## src/rtl/riscv_pkg.sv

```systemverilog
// Shared LSU types and lane helpers: access size decode, byte-enable and write-lane shifting,
// misalignment rules.
package riscv_pkg;

    typedef enum logic [1:0] {
        LSU_BYTE = 2'b00,
        LSU_HALF = 2'b01,
        LSU_WORD = 2'b10
    } lsu_size_e;

    typedef enum logic [1:0] {
        ST_IDLE  = 2'b00,
        ST_BEAT0 = 2'b01,
        ST_BEAT1 = 2'b10,
        ST_RESP  = 2'b11
    } lsu_state_e;

    // Encoding 2'b11 behaves as a word access.
    function automatic lsu_size_e size_decode(input logic [1:0] size);
        return (size == 2'b11) ? LSU_WORD : lsu_size_e'(size);
    endfunction

    // Byte enables across two consecutive words; the upper nibble belongs to the second beat.
    function automatic logic [7:0] lane_be(input logic [1:0] size, input logic [1:0] off);
        logic [7:0] base;
        case (size_decode(size))
            LSU_BYTE: base = 8'h01;
            LSU_HALF: base = 8'h03;
            default:  base = 8'h0F;
        endcase
        return base << off;
    endfunction

    function automatic logic [63:0] lane_wdata(input logic [31:0] wdata, input logic [1:0] off);
        return {32'h0, wdata} << {off, 3'b000};
    endfunction

    function automatic logic is_misaligned(input logic [1:0] size, input logic [1:0] off);
        logic mis;
        case (size_decode(size))
            LSU_BYTE: mis = 1'b0;
            LSU_HALF: mis = (off == 2'd3);
            default:  mis = (off != 2'd0);
        endcase
        return mis;
    endfunction

endpackage

```

## src/rtl/lsu_lane_align.sv

```systemverilog
// Combinational lane steering: byte enables and shifted write data for both beats,
// load extraction from a merged two-word window with sign/zero extension.
module lsu_lane_align
    import riscv_pkg::*;
(
    input  logic [1:0]  off,
    input  logic [1:0]  size,
    input  logic        is_signed,
    input  logic [31:0] wdata,
    input  logic [31:0] rword_lo,
    input  logic [31:0] rword_hi,
    output logic [3:0]  be_lo,
    output logic [3:0]  be_hi,
    output logic [31:0] wdata_lo,
    output logic [31:0] wdata_hi,
    output logic        misaligned,
    output logic [31:0] rdata
);

    logic [7:0]  be_wide;
    logic [63:0] wdata_wide;
    logic [31:0] rshift;

    always_comb begin
        be_wide    = lane_be(size, off);
        wdata_wide = lane_wdata(wdata, off);
        rshift     = 32'({rword_hi, rword_lo} >> {off, 3'b000});
        rdata      = rshift;
        case (size_decode(size))
            LSU_BYTE: rdata = {{24{is_signed & rshift[7]}}, rshift[7:0]};
            LSU_HALF: rdata = {{16{is_signed & rshift[15]}}, rshift[15:0]};
            default:  rdata = rshift;
        endcase
    end

    assign be_lo      = be_wide[3:0];
    assign be_hi      = be_wide[7:4];
    assign wdata_lo   = wdata_wide[31:0];
    assign wdata_hi   = wdata_wide[63:32];
    assign misaligned = is_misaligned(size, off);

endmodule

```

## src/rtl/lsu_bus_ctrl.sv

```systemverilog
// Multi-cycle load/store bus controller with req/ack handshake and per-beat watchdog.
// Optional LSU_MISALIGN_SPLIT_EN: misaligned accesses become two bus beats instead of faulting.
module lsu_bus_ctrl
    import riscv_pkg::*;
#(
    parameter int unsigned ADDR_W      = 32,
    parameter int unsigned TIMEOUT_CYC = 255
) (
    input  logic              i_clk,
    input  logic              i_reset,
    input  logic              i_req_vld,
    input  logic              i_we,
    input  logic [ADDR_W-1:0] i_addr,
    input  logic [31:0]       i_wdata,
    input  logic [1:0]        i_size,
    input  logic              i_signed,
    output logic              o_stall,
    output logic              o_done,
    output logic [31:0]       o_rdata,
    output logic              o_misaligned,
    output logic              o_bus_err,
    output logic              o_mem_req,
    output logic              o_mem_we,
    output logic [ADDR_W-1:0] o_mem_addr,
    output logic [3:0]        o_mem_be,
    output logic [31:0]       o_mem_wdata,
    input  logic              i_mem_ack,
    input  logic [31:0]       i_mem_rdata
);

`ifdef LSU_MISALIGN_SPLIT_EN
    localparam bit SPLIT_EN = 1'b1;
`else
    localparam bit SPLIT_EN = 1'b0;
`endif

    localparam int unsigned CNT_W = (TIMEOUT_CYC > 1) ? $clog2(TIMEOUT_CYC) : 1;
    localparam logic [CNT_W-1:0] WDOG_LAST = CNT_W'(TIMEOUT_CYC - 1);

    lsu_state_e        state, state_d;
    logic              lat_we, lat_we_d, lat_signed, lat_signed_d;
    logic [1:0]        lat_off, lat_off_d, lat_size, lat_size_d;
    logic [31:0]       lat_wdata, lat_wdata_d, rbuf, rbuf_d;
    logic [CNT_W-1:0]  wdog, wdog_d;
    logic              done_d, mis_d, err_d, mem_req_d, mem_we_d;
    logic [31:0]       rdata_d, mem_wdata_d;
    logic [ADDR_W-1:0] mem_addr_d;
    logic [3:0]        mem_be_d;

    logic              idle, beat1, timeout, split;
    logic [1:0]        la_off, la_size;
    logic              la_signed, la_mis;
    logic [31:0]       la_wdata, la_lo, la_hi, la_wd_lo, la_wd_hi, la_rdata;
    logic [3:0]        la_be_lo, la_be_hi;

    // In IDLE the request is steered straight from the inputs so beat 0 can launch on entry.
    assign idle      = (state == ST_IDLE);
    assign beat1     = (state == ST_BEAT1);
    assign la_off    = idle ? i_addr[1:0] : lat_off;
    assign la_size   = idle ? i_size      : lat_size;
    assign la_signed = idle ? i_signed    : lat_signed;
    assign la_wdata  = idle ? i_wdata     : lat_wdata;
    assign la_lo     = beat1 ? rbuf        : i_mem_rdata;
    assign la_hi     = beat1 ? i_mem_rdata : 32'h0;
    assign split     = la_mis & SPLIT_EN;
    assign timeout   = (TIMEOUT_CYC != 0) && (wdog == WDOG_LAST) && !i_mem_ack;
    assign o_stall   = i_req_vld & ~o_done;

    lsu_lane_align u_align (
        .off        (la_off),
        .size       (la_size),
        .is_signed  (la_signed),
        .wdata      (la_wdata),
        .rword_lo   (la_lo),
        .rword_hi   (la_hi),
        .be_lo      (la_be_lo),
        .be_hi      (la_be_hi),
        .wdata_lo   (la_wd_lo),
        .wdata_hi   (la_wd_hi),
        .misaligned (la_mis),
        .rdata      (la_rdata)
    );

    always_comb begin
        state_d      = state;
        lat_we_d     = lat_we;
        lat_signed_d = lat_signed;
        lat_off_d    = lat_off;
        lat_size_d   = lat_size;
        lat_wdata_d  = lat_wdata;
        rbuf_d       = rbuf;
        wdog_d       = wdog + CNT_W'(1);
        done_d       = 1'b0;
        rdata_d      = 32'h0;
        mis_d        = 1'b0;
        err_d        = 1'b0;
        mem_req_d    = o_mem_req;
        mem_we_d     = o_mem_we;
        mem_addr_d   = o_mem_addr;
        mem_be_d     = o_mem_be;
        mem_wdata_d  = o_mem_wdata;

        case (state)
            ST_IDLE: begin
                if (i_req_vld) begin
                    lat_we_d     = i_we;
                    lat_signed_d = i_signed;
                    lat_off_d    = i_addr[1:0];
                    lat_size_d   = i_size;
                    lat_wdata_d  = i_wdata;
                    if (la_mis && !SPLIT_EN) begin
                        state_d = ST_RESP;
                        done_d  = 1'b1;
                        mis_d   = 1'b1;
                    end else begin
                        state_d     = ST_BEAT0;
                        wdog_d      = '0;
                        mem_req_d   = 1'b1;
                        mem_we_d    = i_we;
                        mem_addr_d  = {i_addr[ADDR_W-1:2], 2'b00};
                        mem_be_d    = la_be_lo;
                        mem_wdata_d = la_wd_lo;
                    end
                end
            end
            ST_BEAT0, ST_BEAT1: begin
                if (i_mem_ack) begin
                    mem_req_d = 1'b0;
                    mem_we_d  = 1'b0;
                    mem_be_d  = 4'h0;
                    if (!beat1 && split) begin
                        state_d     = ST_BEAT1;
                        rbuf_d      = i_mem_rdata;
                        wdog_d      = '0;
                        mem_req_d   = 1'b1;
                        mem_we_d    = lat_we;
                        mem_addr_d  = o_mem_addr + ADDR_W'(4);
                        mem_be_d    = la_be_hi;
                        mem_wdata_d = la_wd_hi;
                    end else begin
                        state_d = ST_RESP;
                        done_d  = 1'b1;
                        rdata_d = lat_we ? 32'h0 : la_rdata;
                    end
                end else if (timeout) begin
                    state_d   = ST_RESP;
                    done_d    = 1'b1;
                    err_d     = 1'b1;
                    mem_req_d = 1'b0;
                    mem_we_d  = 1'b0;
                    mem_be_d  = 4'h0;
                end
            end
            default: state_d = ST_IDLE;
        endcase
    end

    always_ff @(posedge i_clk or negedge i_reset) begin
        if (!i_reset) begin
            state        <= ST_IDLE;
            lat_we       <= 1'b0;
            lat_signed   <= 1'b0;
            lat_off      <= 2'b00;
            lat_size     <= 2'b00;
            lat_wdata    <= 32'h0;
            rbuf         <= 32'h0;
            wdog         <= '0;
            o_done       <= 1'b0;
            o_rdata      <= 32'h0;
            o_misaligned <= 1'b0;
            o_bus_err    <= 1'b0;
            o_mem_req    <= 1'b0;
            o_mem_we     <= 1'b0;
            o_mem_addr   <= '0;
            o_mem_be     <= 4'h0;
            o_mem_wdata  <= 32'h0;
        end else begin
            state        <= state_d;
            lat_we       <= lat_we_d;
            lat_signed   <= lat_signed_d;
            lat_off      <= lat_off_d;
            lat_size     <= lat_size_d;
            lat_wdata    <= lat_wdata_d;
            rbuf         <= rbuf_d;
            wdog         <= wdog_d;
            o_done       <= done_d;
            o_rdata      <= rdata_d;
            o_misaligned <= mis_d;
            o_bus_err    <= err_d;
            o_mem_req    <= mem_req_d;
            o_mem_we     <= mem_we_d;
            o_mem_addr   <= mem_addr_d;
            o_mem_be     <= mem_be_d;
            o_mem_wdata  <= mem_wdata_d;
        end
    end

endmodule

```

## config.mk

```make
export PLATFORM = ihp-sg13g2
export DESIGN_NAME = lsu_bus_ctrl
export DESIGN_NICKNAME = d
export VERILOG_FILES = /design/src/rtl/riscv_pkg.sv /design/src/rtl/lsu_lane_align.sv /design/src/rtl/lsu_bus_ctrl.sv
export SDC_FILE = /design/constraint.sdc
export NUM_CORES = 1
export LEC_CHECK = 0
export ABC_AREA = 1
export BUFFER_PORTS_ARGS = -buffer_cell sg13g2_buf_1
export CORE_MARGIN = 20
export CORE_UTILIZATION = 35
export CTS_CLUSTER_SIZE = 4
export DETAILED_ROUTE_END_ITERATION = 16
export PLACE_DENSITY_LB_ADDON = 0.3
export SLEW_MARGIN = 25
export SYNTH_ARGS = -nofsm -noshare
export SYNTH_HDL_FRONTEND = slang
export SYNTH_SLANG_ARGS = --single-unit
export TNS_END_PERCENT = 20
```

## constraint.sdc

```tcl
create_clock -name i_clk -period 1.55 [get_ports i_clk]
set_input_delay 0.155 -clock i_clk [delete_from_list [all_inputs] [get_ports i_clk]]
set_output_delay 0.155 -clock i_clk [all_outputs]
set_load 0.05 [all_outputs]
```

==> flow_metrics.env, run 1 <==
export IMPL_drt_pass1_iterations=5
export IMPL_synth_area_leaders="dfrbpq_1 (48%), nand2_1 (12%), o21ai_1 (7.0%)"
export IMPL_avgRoutedWirePerCell_um=26.0
export IMPL_nFillCells=2609
export IMPL_power_density_nw_per_um2=1090
export IMPL_antennaDiodeCount=0
export IMPL_clkTransAtPathRegs_ns=0.03
export IMPL_core_area_um2=42700
export IMPL_finalCritPeriodShare=0.952
export IMPL_io_buffers=207
export IMPL_rsz0062_at_grt="true"
export IMPL_metal2Wirelength_um=18700
export IMPL_slew_headroom=0.847
export IMPL_detail_route_wirelength_um=39300
export IMPL_status="finished with violations"
export IMPL_synth_distinct_cells=33
export IMPL_grtUsageTotal=0.0830
export IMPL_dp_hpwl_um=30900
export IMPL_ir_drop_mv=21.4
export IMPL_drtIter0Drc=415
export IMPL_wl_metal4_um=889
export IMPL_grt_pass1_vias=8821
export IMPL_syn_inst=1087
export IMPL_fin_util=0.468
export IMPL_syn2layout_area_growth_pct=30.0
export IMPL_cp_start_kind="flop"
export IMPL_row_count=54
export IMPL_required_ns=1.78
export IMPL_cp_max_fo=8
export IMPL_critPathArrivalTime_ns=1.71
export IMPL_cts_root_buffer="buf_8"
export IMPL_critPathLaunch="state[1]"
export IMPL_post_route_drc_count=0
export IMPL_antenna_found_initial=0
export IMPL_synth_most_common_cell="nand2_1"
export IMPL_p_leak_nw=1540
export IMPL_initial_core_util=0.360
export IMPL_drive_above_1_share=0.111
export IMPL_nets=1609
export IMPL_cts_sinks=151
export IMPL_die_y_um=250
export IMPL_worst_hold_slack_ns=0.00472
export IMPL_hold_path_class="in -> reg"
export IMPL_synthTopCellsByCount="nand2_1 (256), dfrbpq_1 (151), inv_1 (127)"
export IMPL_violations="max-fanout violations"
export IMPL_skew_ns=0.00519
export IMPL_setup_viol=0
export IMPL_tightest_slew_ns=0.382
export IMPL_dp_cells=1388
export IMPL_clockBufferDepth=3
export IMPL_rr_startpoint="state[1]"
export IMPL_synth_area_um2=15400
export IMPL_grt_overflow=0
export IMPL_clk_latency_ns=0.37
export IMPL_tns_ns=0
export IMPL_wl_metal3_um=19700
export IMPL_avgSynthCellArea_um2=14.1
export IMPL_grt_pass1_wl_um=59100
export IMPL_fin_cells=1512
export IMPL_dieArea_um2=62300
export IMPL_synth_top_cell_by_area="dfrbpq_1"
export IMPL_fmax_mhz=678
export IMPL_grt_max_degree=17
export IMPL_die_width_um=250
export IMPL_synth_seq_area_share=0.481
export IMPL_io_pin_count=210
export IMPL_cts_tree="done"
export IMPL_synth_flop_cell="dfrbpq_1"
export IMPL_period_needed_ns=1.48
export IMPL_numCtsBuffers=49
export IMPL_drtAntennaViolNets=0
export IMPL_worstHoldStart="i_addr[1]"
export IMPL_routed_via_density=5.47
export IMPL_gp_congestion=0.522
export IMPL_synth_seq_cells=151
export IMPL_via_count=8272
export IMPL_cap_violations=0
export IMPL_ys_warn_count=1
export IMPL_yosys_area_top_type_share=0.481
export IMPL_drv_fanout=1
export IMPL_num_tap_cells=0
export IMPL_drv_slew=0
export IMPL_critPathCaptureType="flop"
export IMPL_htreeDepth=5
export IMPL_hold_viol_final=0
export IMPL_path_class="reg -> reg"
worst max-delay path, stage by stage, from the launching register on:
cell      delay (ns)
dfrbpq_1        0.19
buf_2           0.14
inv_2           0.04
nand2_2         0.07
nand2_2         0.09
nand2_2         0.06
nand2_1         0.08
nand2_1         0.05
nand2_2         0.07
nor2_2          0.10
buf_8           0.11
buf_8           0.08
buf_2           0.12
nand2_1         0.08
o21ai_1         0.06
metrics by stage:
| stage | power (mW) | worst slack [ns] | area, um2 |
|---|---|---|---|
| after floorplan | 14.8 | 0.242 | 15400 |
| after global placement | 17.1 | 0.00238 | 17300 |
| after detailed placement | 17.1 | -0.0454 | 17300 |
| after CTS | 21.8 | 0.00260 | 19900 |
| after global routing | 23.1 | -0.0351 | 20000 |
| final | 21.9 | 0.0743 | 20000 |
layout by cell type (no fill, tap or decap), drive strengths merged:
master,instances
nor2,133
nand3,49
nor2b,38
a22oi,2
and3,2
tielo,2
o21ai,118
nand3b,1
a221oi,6
a21o,2
nand2,270
and4,1
inv,141
and2,2
dfrbpq,151
buf,422
mux2,8
nor3,9
a21oi,68
nand4,3
dlygate4sd3,63
nand2b,21
per-layer routing:
layer,vias up,share of wire,GRT usage
Metal4,0,0.023,0.000563
Metal3,125,0.50,0.149
Metal2,3781,0.48,0.186
Metal1,4366,-,-
Metal5,-,0,0
layout make-up:
cell class                      count  area (um2)  area share
Sequential cell                   151        7400       0.370
Multi-Input combinational cell    733        6280       0.314
Timing Repair Buffer              436        4010       0.201
Clock buffer                       49        1500      0.0753
Inverter                          132         731      0.0366
Clock inverter                      9        49.0     0.00245
Tie cell                            2        14.5    0.000726
path summary, 6_finish.rpt:
| check | end | slack (ns) | cells past startpoint |
|---|---|---|---|
| worst max-delay path | o_mem_addr[17] | 0.07 | 14 |
| worst min-delay path | lat_off[1] | 0.005 | 3 |
| worst max register to register | o_mem_addr[17] | 0.07 | 14 |
| worst min register to register | wdog[0] | 0.28 | 1 |
| max in group asynchronous | o_mem_wdata[8] | 0.80 | 3 |
| min in group asynchronous | o_mem_be[1] | 0.39 | 2 |
power breakdown:
part,switching (mW),internal (mW)
logic,6.30,3.07
clock network,1.39,3.07
registers,0.449,7.57
sequential cells by signal (all words and copies together), names as in the netlist:
name,cells
lat_wdata,32
o_mem_wdata,32
o_rdata,32
o_mem_addr,30
wdog,8
o_mem_be,4
lat_off,2
lat_size,2
state,2
lat_signed,1
lat_we,1
o_bus_err,1
o_done,1
o_mem_req,1
o_mem_we,1
o_misaligned,1
cells by family (layout without fill, tap and decap cells):
family,after synthesis,after routing,share of synthesized area
other cells,1,2,0.000472
mux,8,8,0.00945
compound gates,196,196,0.120
flops,151,151,0.481
simple gates,529,529,0.279
buf+inv,202,626,0.110
timing repair:
item	4_1_cts	5_1_grt
setup buffers	2	1
endpoints found under the hold margin	63	0
pin swaps	1	1
hold buffers	63	0
cloned	0	0
gates resized for setup	3	29
endpoints found under the setup margin	16	87
No activity file was read; power rests on OpenSTA's default activity.
==> run 2, diff against run 1 <==
==> constraint.sdc (replaced) <==
create_clock -name i_clk -period 1.55 [get_ports i_clk]
set_input_delay 0.2325 -clock i_clk [delete_from_list [all_inputs] [get_ports i_clk]]
set_output_delay 0.2325 -clock i_clk [all_outputs]
set_load 0.05 [all_outputs]
==> flow_metrics.env, run 2 (synthesis gave the netlist of run 1 again) <==
export IMPL_cpMostUsedCell="nand2_1"
export IMPL_syn2layout_area_growth_pct=26.7
export IMPL_multi_input_area_um2=6270
export IMPL_final_area_um2=19500
export IMPL_detail_route_wirelength_um=37800
export IMPL_grt_pass1_wl_um=56900
export IMPL_drv_fanout=1
export IMPL_critPathLaunch="state[0]"
export IMPL_nFillCells=2647
export IMPL_metal3_usage=0.143
export IMPL_dp_hpwl_um=30700
export IMPL_worst_hold_slack_ns=0.0261
export IMPL_ir_drop_mv=15.1
export IMPL_grt_overflow=0
export IMPL_antennaDiodeCount=0
export IMPL_dieArea_um2=62300
export IMPL_slowest_stage="dfrbpq_1"
export IMPL_setup_viol=0
export IMPL_use_metal4=0.000563
export IMPL_finalCritPeriodShare=0.963
export IMPL_avgRoutedWirePerCell_um=25.6
export IMPL_layout_common_cells="buf_1 (310), nand2_1 (256), dfrbpq_1 (151), inv_1 (136)"
export IMPL_slew_headroom=0.892
export IMPL_grtUsageTotal=0.0802
export IMPL_row_count=54
export IMPL_cp_start_kind="flop"
export IMPL_dp_cells=1392
export IMPL_gp_congestion=0.514
export IMPL_grt_max_degree=17
export IMPL_io_pin_count=210
export IMPL_reg2reg_setup_slack_ns=0.06
export IMPL_via_count=7998
export IMPL_fin_util=0.456
export IMPL_fmax_mhz=670
export IMPL_hold_viol_final=0
export IMPL_cts_root_buffer="buf_8"
export IMPL_grt_pass1_vias=8464
export IMPL_seqCellArea_um2=7400
export IMPL_crit_path_cell_trace="nor2_2 > buf_8 > nand2b_2 > nand2_2 > nand2_1 > nand2_1 > nand2_2 > nor2_2 > buf_8 > buf_4 > buf_4 > nand2_1 > o21ai_1"
export IMPL_clockBufferDepth=3
export IMPL_rr_startpoint="state[0]"
export IMPL_placement_cell_area_um2=17500
export IMPL_period_needed_ns=1.49
export IMPL_clkTransAtPathRegs_ns=0.03
export IMPL_dp_slack_ns=-0.0406
export IMPL_numCtsBuffers=49
export IMPL_cap_violations=0
export IMPL_critPathArrivalTime_ns=1.73
export IMPL_top_usage_layer="Metal2"
export IMPL_initial_core_util=0.360
export IMPL_die_y_um=250
export IMPL_core_area_um2=42700
export IMPL_grtUsagemetal2=0.181
export IMPL_status="finished with violations"
export IMPL_io_buffers=207
export IMPL_drv_slew=0
export IMPL_skew_ns=0.00553
export IMPL_cp_max_fo=8
export IMPL_r2r_end="o_mem_addr[27]"
export IMPL_violations="max-fanout violations"
export IMPL_htreeDepth=5
export IMPL_path_class="reg -> reg"
export IMPL_power_mw=21.9
export IMPL_layout_commonest_cell="buf_1"
export IMPL_power_density_nw_per_um2=1120
export IMPL_cts_sinks=151
export IMPL_critPathCaptureType="flop"
export IMPL_die_width_um=250
export IMPL_tightest_slew_ns=0.270
export IMPL_hold_path_class="in -> reg"
export IMPL_p_leak_nw=1560
export IMPL_drive_above_1_share=0.119
export IMPL_drt_pass1_iterations=4
export IMPL_routed_via_density=5.43
export IMPL_r2r_cells=13
export IMPL_num_tap_cells=0
export IMPL_nets=1571
export IMPL_antenna_found_initial=0
export IMPL_rsz0062_at_grt="true"
export IMPL_required_ns=1.79
export IMPL_clk_latency_ns=0.37
export IMPL_cts_tree="done"
export IMPL_crit_end="o_mem_addr[27]"
export IMPL_drtIter0Drc=326
export IMPL_fin_ws_ns=0.0575
export IMPL_cp_slowest_stage_delay_ns=0.18
export IMPL_fin_cells=1474
export IMPL_post_route_drc_count=0
export IMPL_drtAntennaViolNets=0
export IMPL_tns_ns=0
export IMPL_reg_largest_list="lat_wdata x32, o_mem_wdata x32, o_rdata x32"
[run 2: layout make-up]
cell class | instances | area share
Sequential cell | 151 | 0.380
Multi-Input combinational cell | 733 | 0.322
Clock buffer | 49 | 0.0772
Timing Repair Buffer | 398 | 0.180
Inverter | 132 | 0.0375
Tie cell | 2 | 0.000745
Clock inverter | 9 | 0.00252
[run 2: how the worst min path moves through the flow]
| stage | startpoint | end | slack [ns] | depth (start not counted) |
|---|---|---|---|---|
| floorplan | wdog[0] | wdog[0] | 0.26 | 1 |
| global placement | o_mem_be[0] | o_mem_be[0] | 0.27 | 2 |
| detailed placement | o_mem_req | o_mem_req | 0.28 | 2 |
| CTS | i_addr[29] | o_mem_addr[29] | 0.0009 | 3 |
| global route | i_addr[11] | o_mem_addr[11] | 0.0009 | 3 |
| finish | i_addr[4] | o_mem_addr[4] | 0.03 | 3 |
[run 2: report_power, final]
group	switching (mW)	internal, mW
clock network	1.40	3.08
registers	0.419	7.57
logic	6.28	3.11
total	8.10	13.8
[run 2: routing by layer]
layer	vias up	routed length [um]
Metal1	4304	-
Metal2	3575	18400
Metal3	113	18700
Metal4	6	602
Metal5	-	102
[run 2: timing repair]
item,4_1_cts,5_1_grt
setup buffers,0,7
hold buffers,14,3
gates cloned,0,0
endpoints found under the setup margin,4,101
hold endpoints to repair,14,3
pin swaps,0,5
gates resized for setup,3,32
[run 2: worst max-delay path, delay by kind of cell (launching register included)]
family | cells | cell delay, ns
buffers and inverters | 4 | 0.46
AOI/OAI and AO/OA | 1 | 0.05
DFF | 1 | 0.18
and+or+nand+nor | 8 | 0.65
==> run 3, diff against run 2 <==
--- a/config.mk
+++ b/config.mk
@@ -6,11 +6,11 @@
 export NUM_CORES = 1
 export LEC_CHECK = 0
 export ABC_AREA = 1
-export BUFFER_PORTS_ARGS = -buffer_cell sg13g2_buf_1
 export CORE_MARGIN = 20
 export CORE_UTILIZATION = 35
 export CTS_CLUSTER_SIZE = 4
 export DETAILED_ROUTE_END_ITERATION = 16
+export DONT_BUFFER_PORTS = 1
 export PLACE_DENSITY_LB_ADDON = 0.3
 export SLEW_MARGIN = 25
 export SYNTH_ARGS = -nofsm -noshare
==> flow_metrics.env, run 3 (synthesis gave the netlist of run 1 again) <==
export IMPL_setup_viol=0
export IMPL_status="finished with violations"
export IMPL_finalCritPeriodShare=0.944
export IMPL_grt_pass1_wl_um=55800
export IMPL_seq_power_share=0.464
export IMPL_skew_ns=0.00765
export IMPL_cp_max_fo=8
export IMPL_via_count=7588
export IMPL_dieArea_um2=62300
export IMPL_critPathArrivalTime_ns=1.71
export IMPL_drt_pass1_iterations=5
export IMPL_drtAntennaViolNets=0
export IMPL_grt_overflow=0
export IMPL_drv_slew=0
export IMPL_antennaDiodeCount=0
export IMPL_r2r_end="o_rdata[9]"
export IMPL_htreeDepth=5
export IMPL_die_width_um=250
export IMPL_slew_headroom=0.883
export IMPL_p_sw_mw=7.97
export IMPL_grt_pass1_vias=7780
export IMPL_drv_fanout=1
export IMPL_required_ns=1.79
export IMPL_die_y_um=250
export IMPL_power_mw=21.4
export IMPL_initial_core_util=0.360
export IMPL_io_pin_count=210
export IMPL_routed_via_density=5.86
export IMPL_nets=1392
export IMPL_fin_ws_ns=0.0862
export IMPL_reg_largest_list="lat_wdata x32, o_mem_wdata x32, o_rdata x32"
export IMPL_antenna_found_initial=0
export IMPL_p_leak_nw=1640
export IMPL_crit_path_cell_trace="nor2_2 > o21ai_1 > buf_2 > buf_1 > inv_4 > buf_8 > buf_1 > buf_1 > a21oi_1 > o21ai_1 > nand3_1 > a21oi_1"
export IMPL_ir_drop_mv=57.9
export IMPL_worst_hold_slack_ns=-0.00920
export IMPL_path_class="reg -> reg"
export IMPL_detail_route_wirelength_um=37600
export IMPL_slowest_stage="dfrbpq_1"
export IMPL_tightest_slew_ns=0.292
export IMPL_violations="negative hold slack, max-fanout violations"
export IMPL_cap_violations=0
export IMPL_gp_congestion=0.523
export IMPL_layout_common_cells="nand2_1 (254), dfrbpq_1 (151), inv_1 (136), o21ai_1 (118), nor2_1 (116)"
export IMPL_critPathCaptureType="flop"
export IMPL_r2r_cells=12
export IMPL_row_count=54
export IMPL_power_density_nw_per_um2=1160
export IMPL_dp_slack_ns=-0.00131
export IMPL_post_route_drc_count=0
export IMPL_clk_latency_ns=0.37
export IMPL_cp_start_kind="flop"
export IMPL_drive_above_1_share=0.124
export IMPL_dp_hpwl_um=28500
export IMPL_period_needed_ns=1.46
export IMPL_io_buffers=0
export IMPL_layout_commonest_cell="nand2_1"
export IMPL_core_area_um2=42700
export IMPL_internal_power_mw=13.5
export IMPL_hold_viol_final=4
export IMPL_grtUsageTotal=0.0795
export IMPL_reg2reg_setup_slack_ns=0.09
export IMPL_critPathTopFamily="buffers and inverters"
export IMPL_syn2layout_area_growth_pct=20.2
export IMPL_p_comb_frac=0.328
export IMPL_critical_path_buf_inv_count=6
export IMPL_clkTransAtPathRegs_ns=0.03
export IMPL_sw_frac_of_total=0.371
export IMPL_cts_sinks=151
export IMPL_fmax_mhz=683
export IMPL_avgRoutedWirePerCell_um=29.1
export IMPL_cpMostUsedCell="buf_1"
export IMPL_rsz0062_at_grt="true"
export IMPL_clockBufferDepth=3
export IMPL_cp_slowest_stage_delay_ns=0.18
export IMPL_nFillCells=2606
export IMPL_rr_startpoint="state[0]"
export IMPL_drtIter0Drc=338
export IMPL_cts_tree="done"
export IMPL_hold_path_class="in -> async"
export IMPL_tns_ns=0
export IMPL_cts_root_buffer="buf_8"
export IMPL_grt_max_degree=152
export IMPL_numCtsBuffers=49
export IMPL_num_tap_cells=0
export IMPL_p_clk_frac=0.209
[run 3: cell count changes in the layout (fill, tap and decap cells not counted)]
cell           before  now
buf_1             310   94
nand2_1           256  254
dlygate4sd3_1      17   72
nor2_2             15   17
nand2_2            14   16
a21oi_2             4    3
buf_8              51   40
buf_2              39   38
nor2_1            118  116
a21oi_1            64   65
inv_2               4    3
buf_4              14    8
inv_4               1    2
[run 3: cell type report]
| type | count | area (um2) | share of cell area |
|---|---|---|---|
| clock inverters | 9 | 49.0 | 0.00265 |
| tie cells | 2 | 14.5 | 0.000786 |
| inverters | 132 | 735 | 0.0398 |
| clock buffers | 49 | 1500 | 0.0815 |
| multi-input cells | 733 | 6280 | 0.340 |
| flip-flops and latches | 151 | 7400 | 0.401 |
| repair buffers | 219 | 2480 | 0.135 |
[run 3: power by group through the flow]
stage	sequential (mW)	clock, mW	combinational, mW
4_1_cts	9.99	4.54	6.75
3_5_place_dp	10.0	0	6.59
3_3_place_gp	10.0	0	6.54
5_1_grt	10.1	4.73	7.90
6_report	9.95	4.48	7.03
2_1_floorplan	9.65	0	5.18
[run 3: worst max path at each step]
stage / to / depth (start not counted) / slack, ns / startpoint
2_1_floorplan: o_mem_wdata[23] / 15 / 0.24 / state[1]
3_3_place_gp: o_mem_wdata[27] / 13 / 0.008 / state[0]
3_5_place_dp: o_mem_wdata[29] / 10 / -0.001 / state[1]
4_1_cts: o_rdata[27] / 14 / 0.002 / state[0]
5_1_grt: o_rdata[18] / 13 / -0.02 / state[1]
6_report: o_rdata[9] / 12 / 0.09 / state[0]
[run 3: stage by stage]
stage,area [um2],utilization,std cells
after CTS,18300,0.428,1285
after floorplan,15400,-,1088
after detailed placement,15600,0.364,1155
after global routing,18500,0.432,1295
final,18500,0.432,1295
after global placement,15600,0.364,1154
[run 3: repair_timing]
item | 4_1_cts | 5_1_grt
gates resized for setup | 0 | 33
hold endpoints to repair | 73 | 0
setup buffers | 0 | 10
setup endpoints to repair | 0 | 90
hold buffers | 72 | 0
[run 3: layer usage]
| metal | part of all wire | GRT usage | routed length [um] |
|---|---|---|---|
| Metal5 | 0 | 0 | 0 |
| Metal2 | 0.48 | 0.181 | 18200 |
| Metal3 | 0.50 | 0.140 | 18700 |
| Metal4 | 0.021 | 0.000915 | 777 |
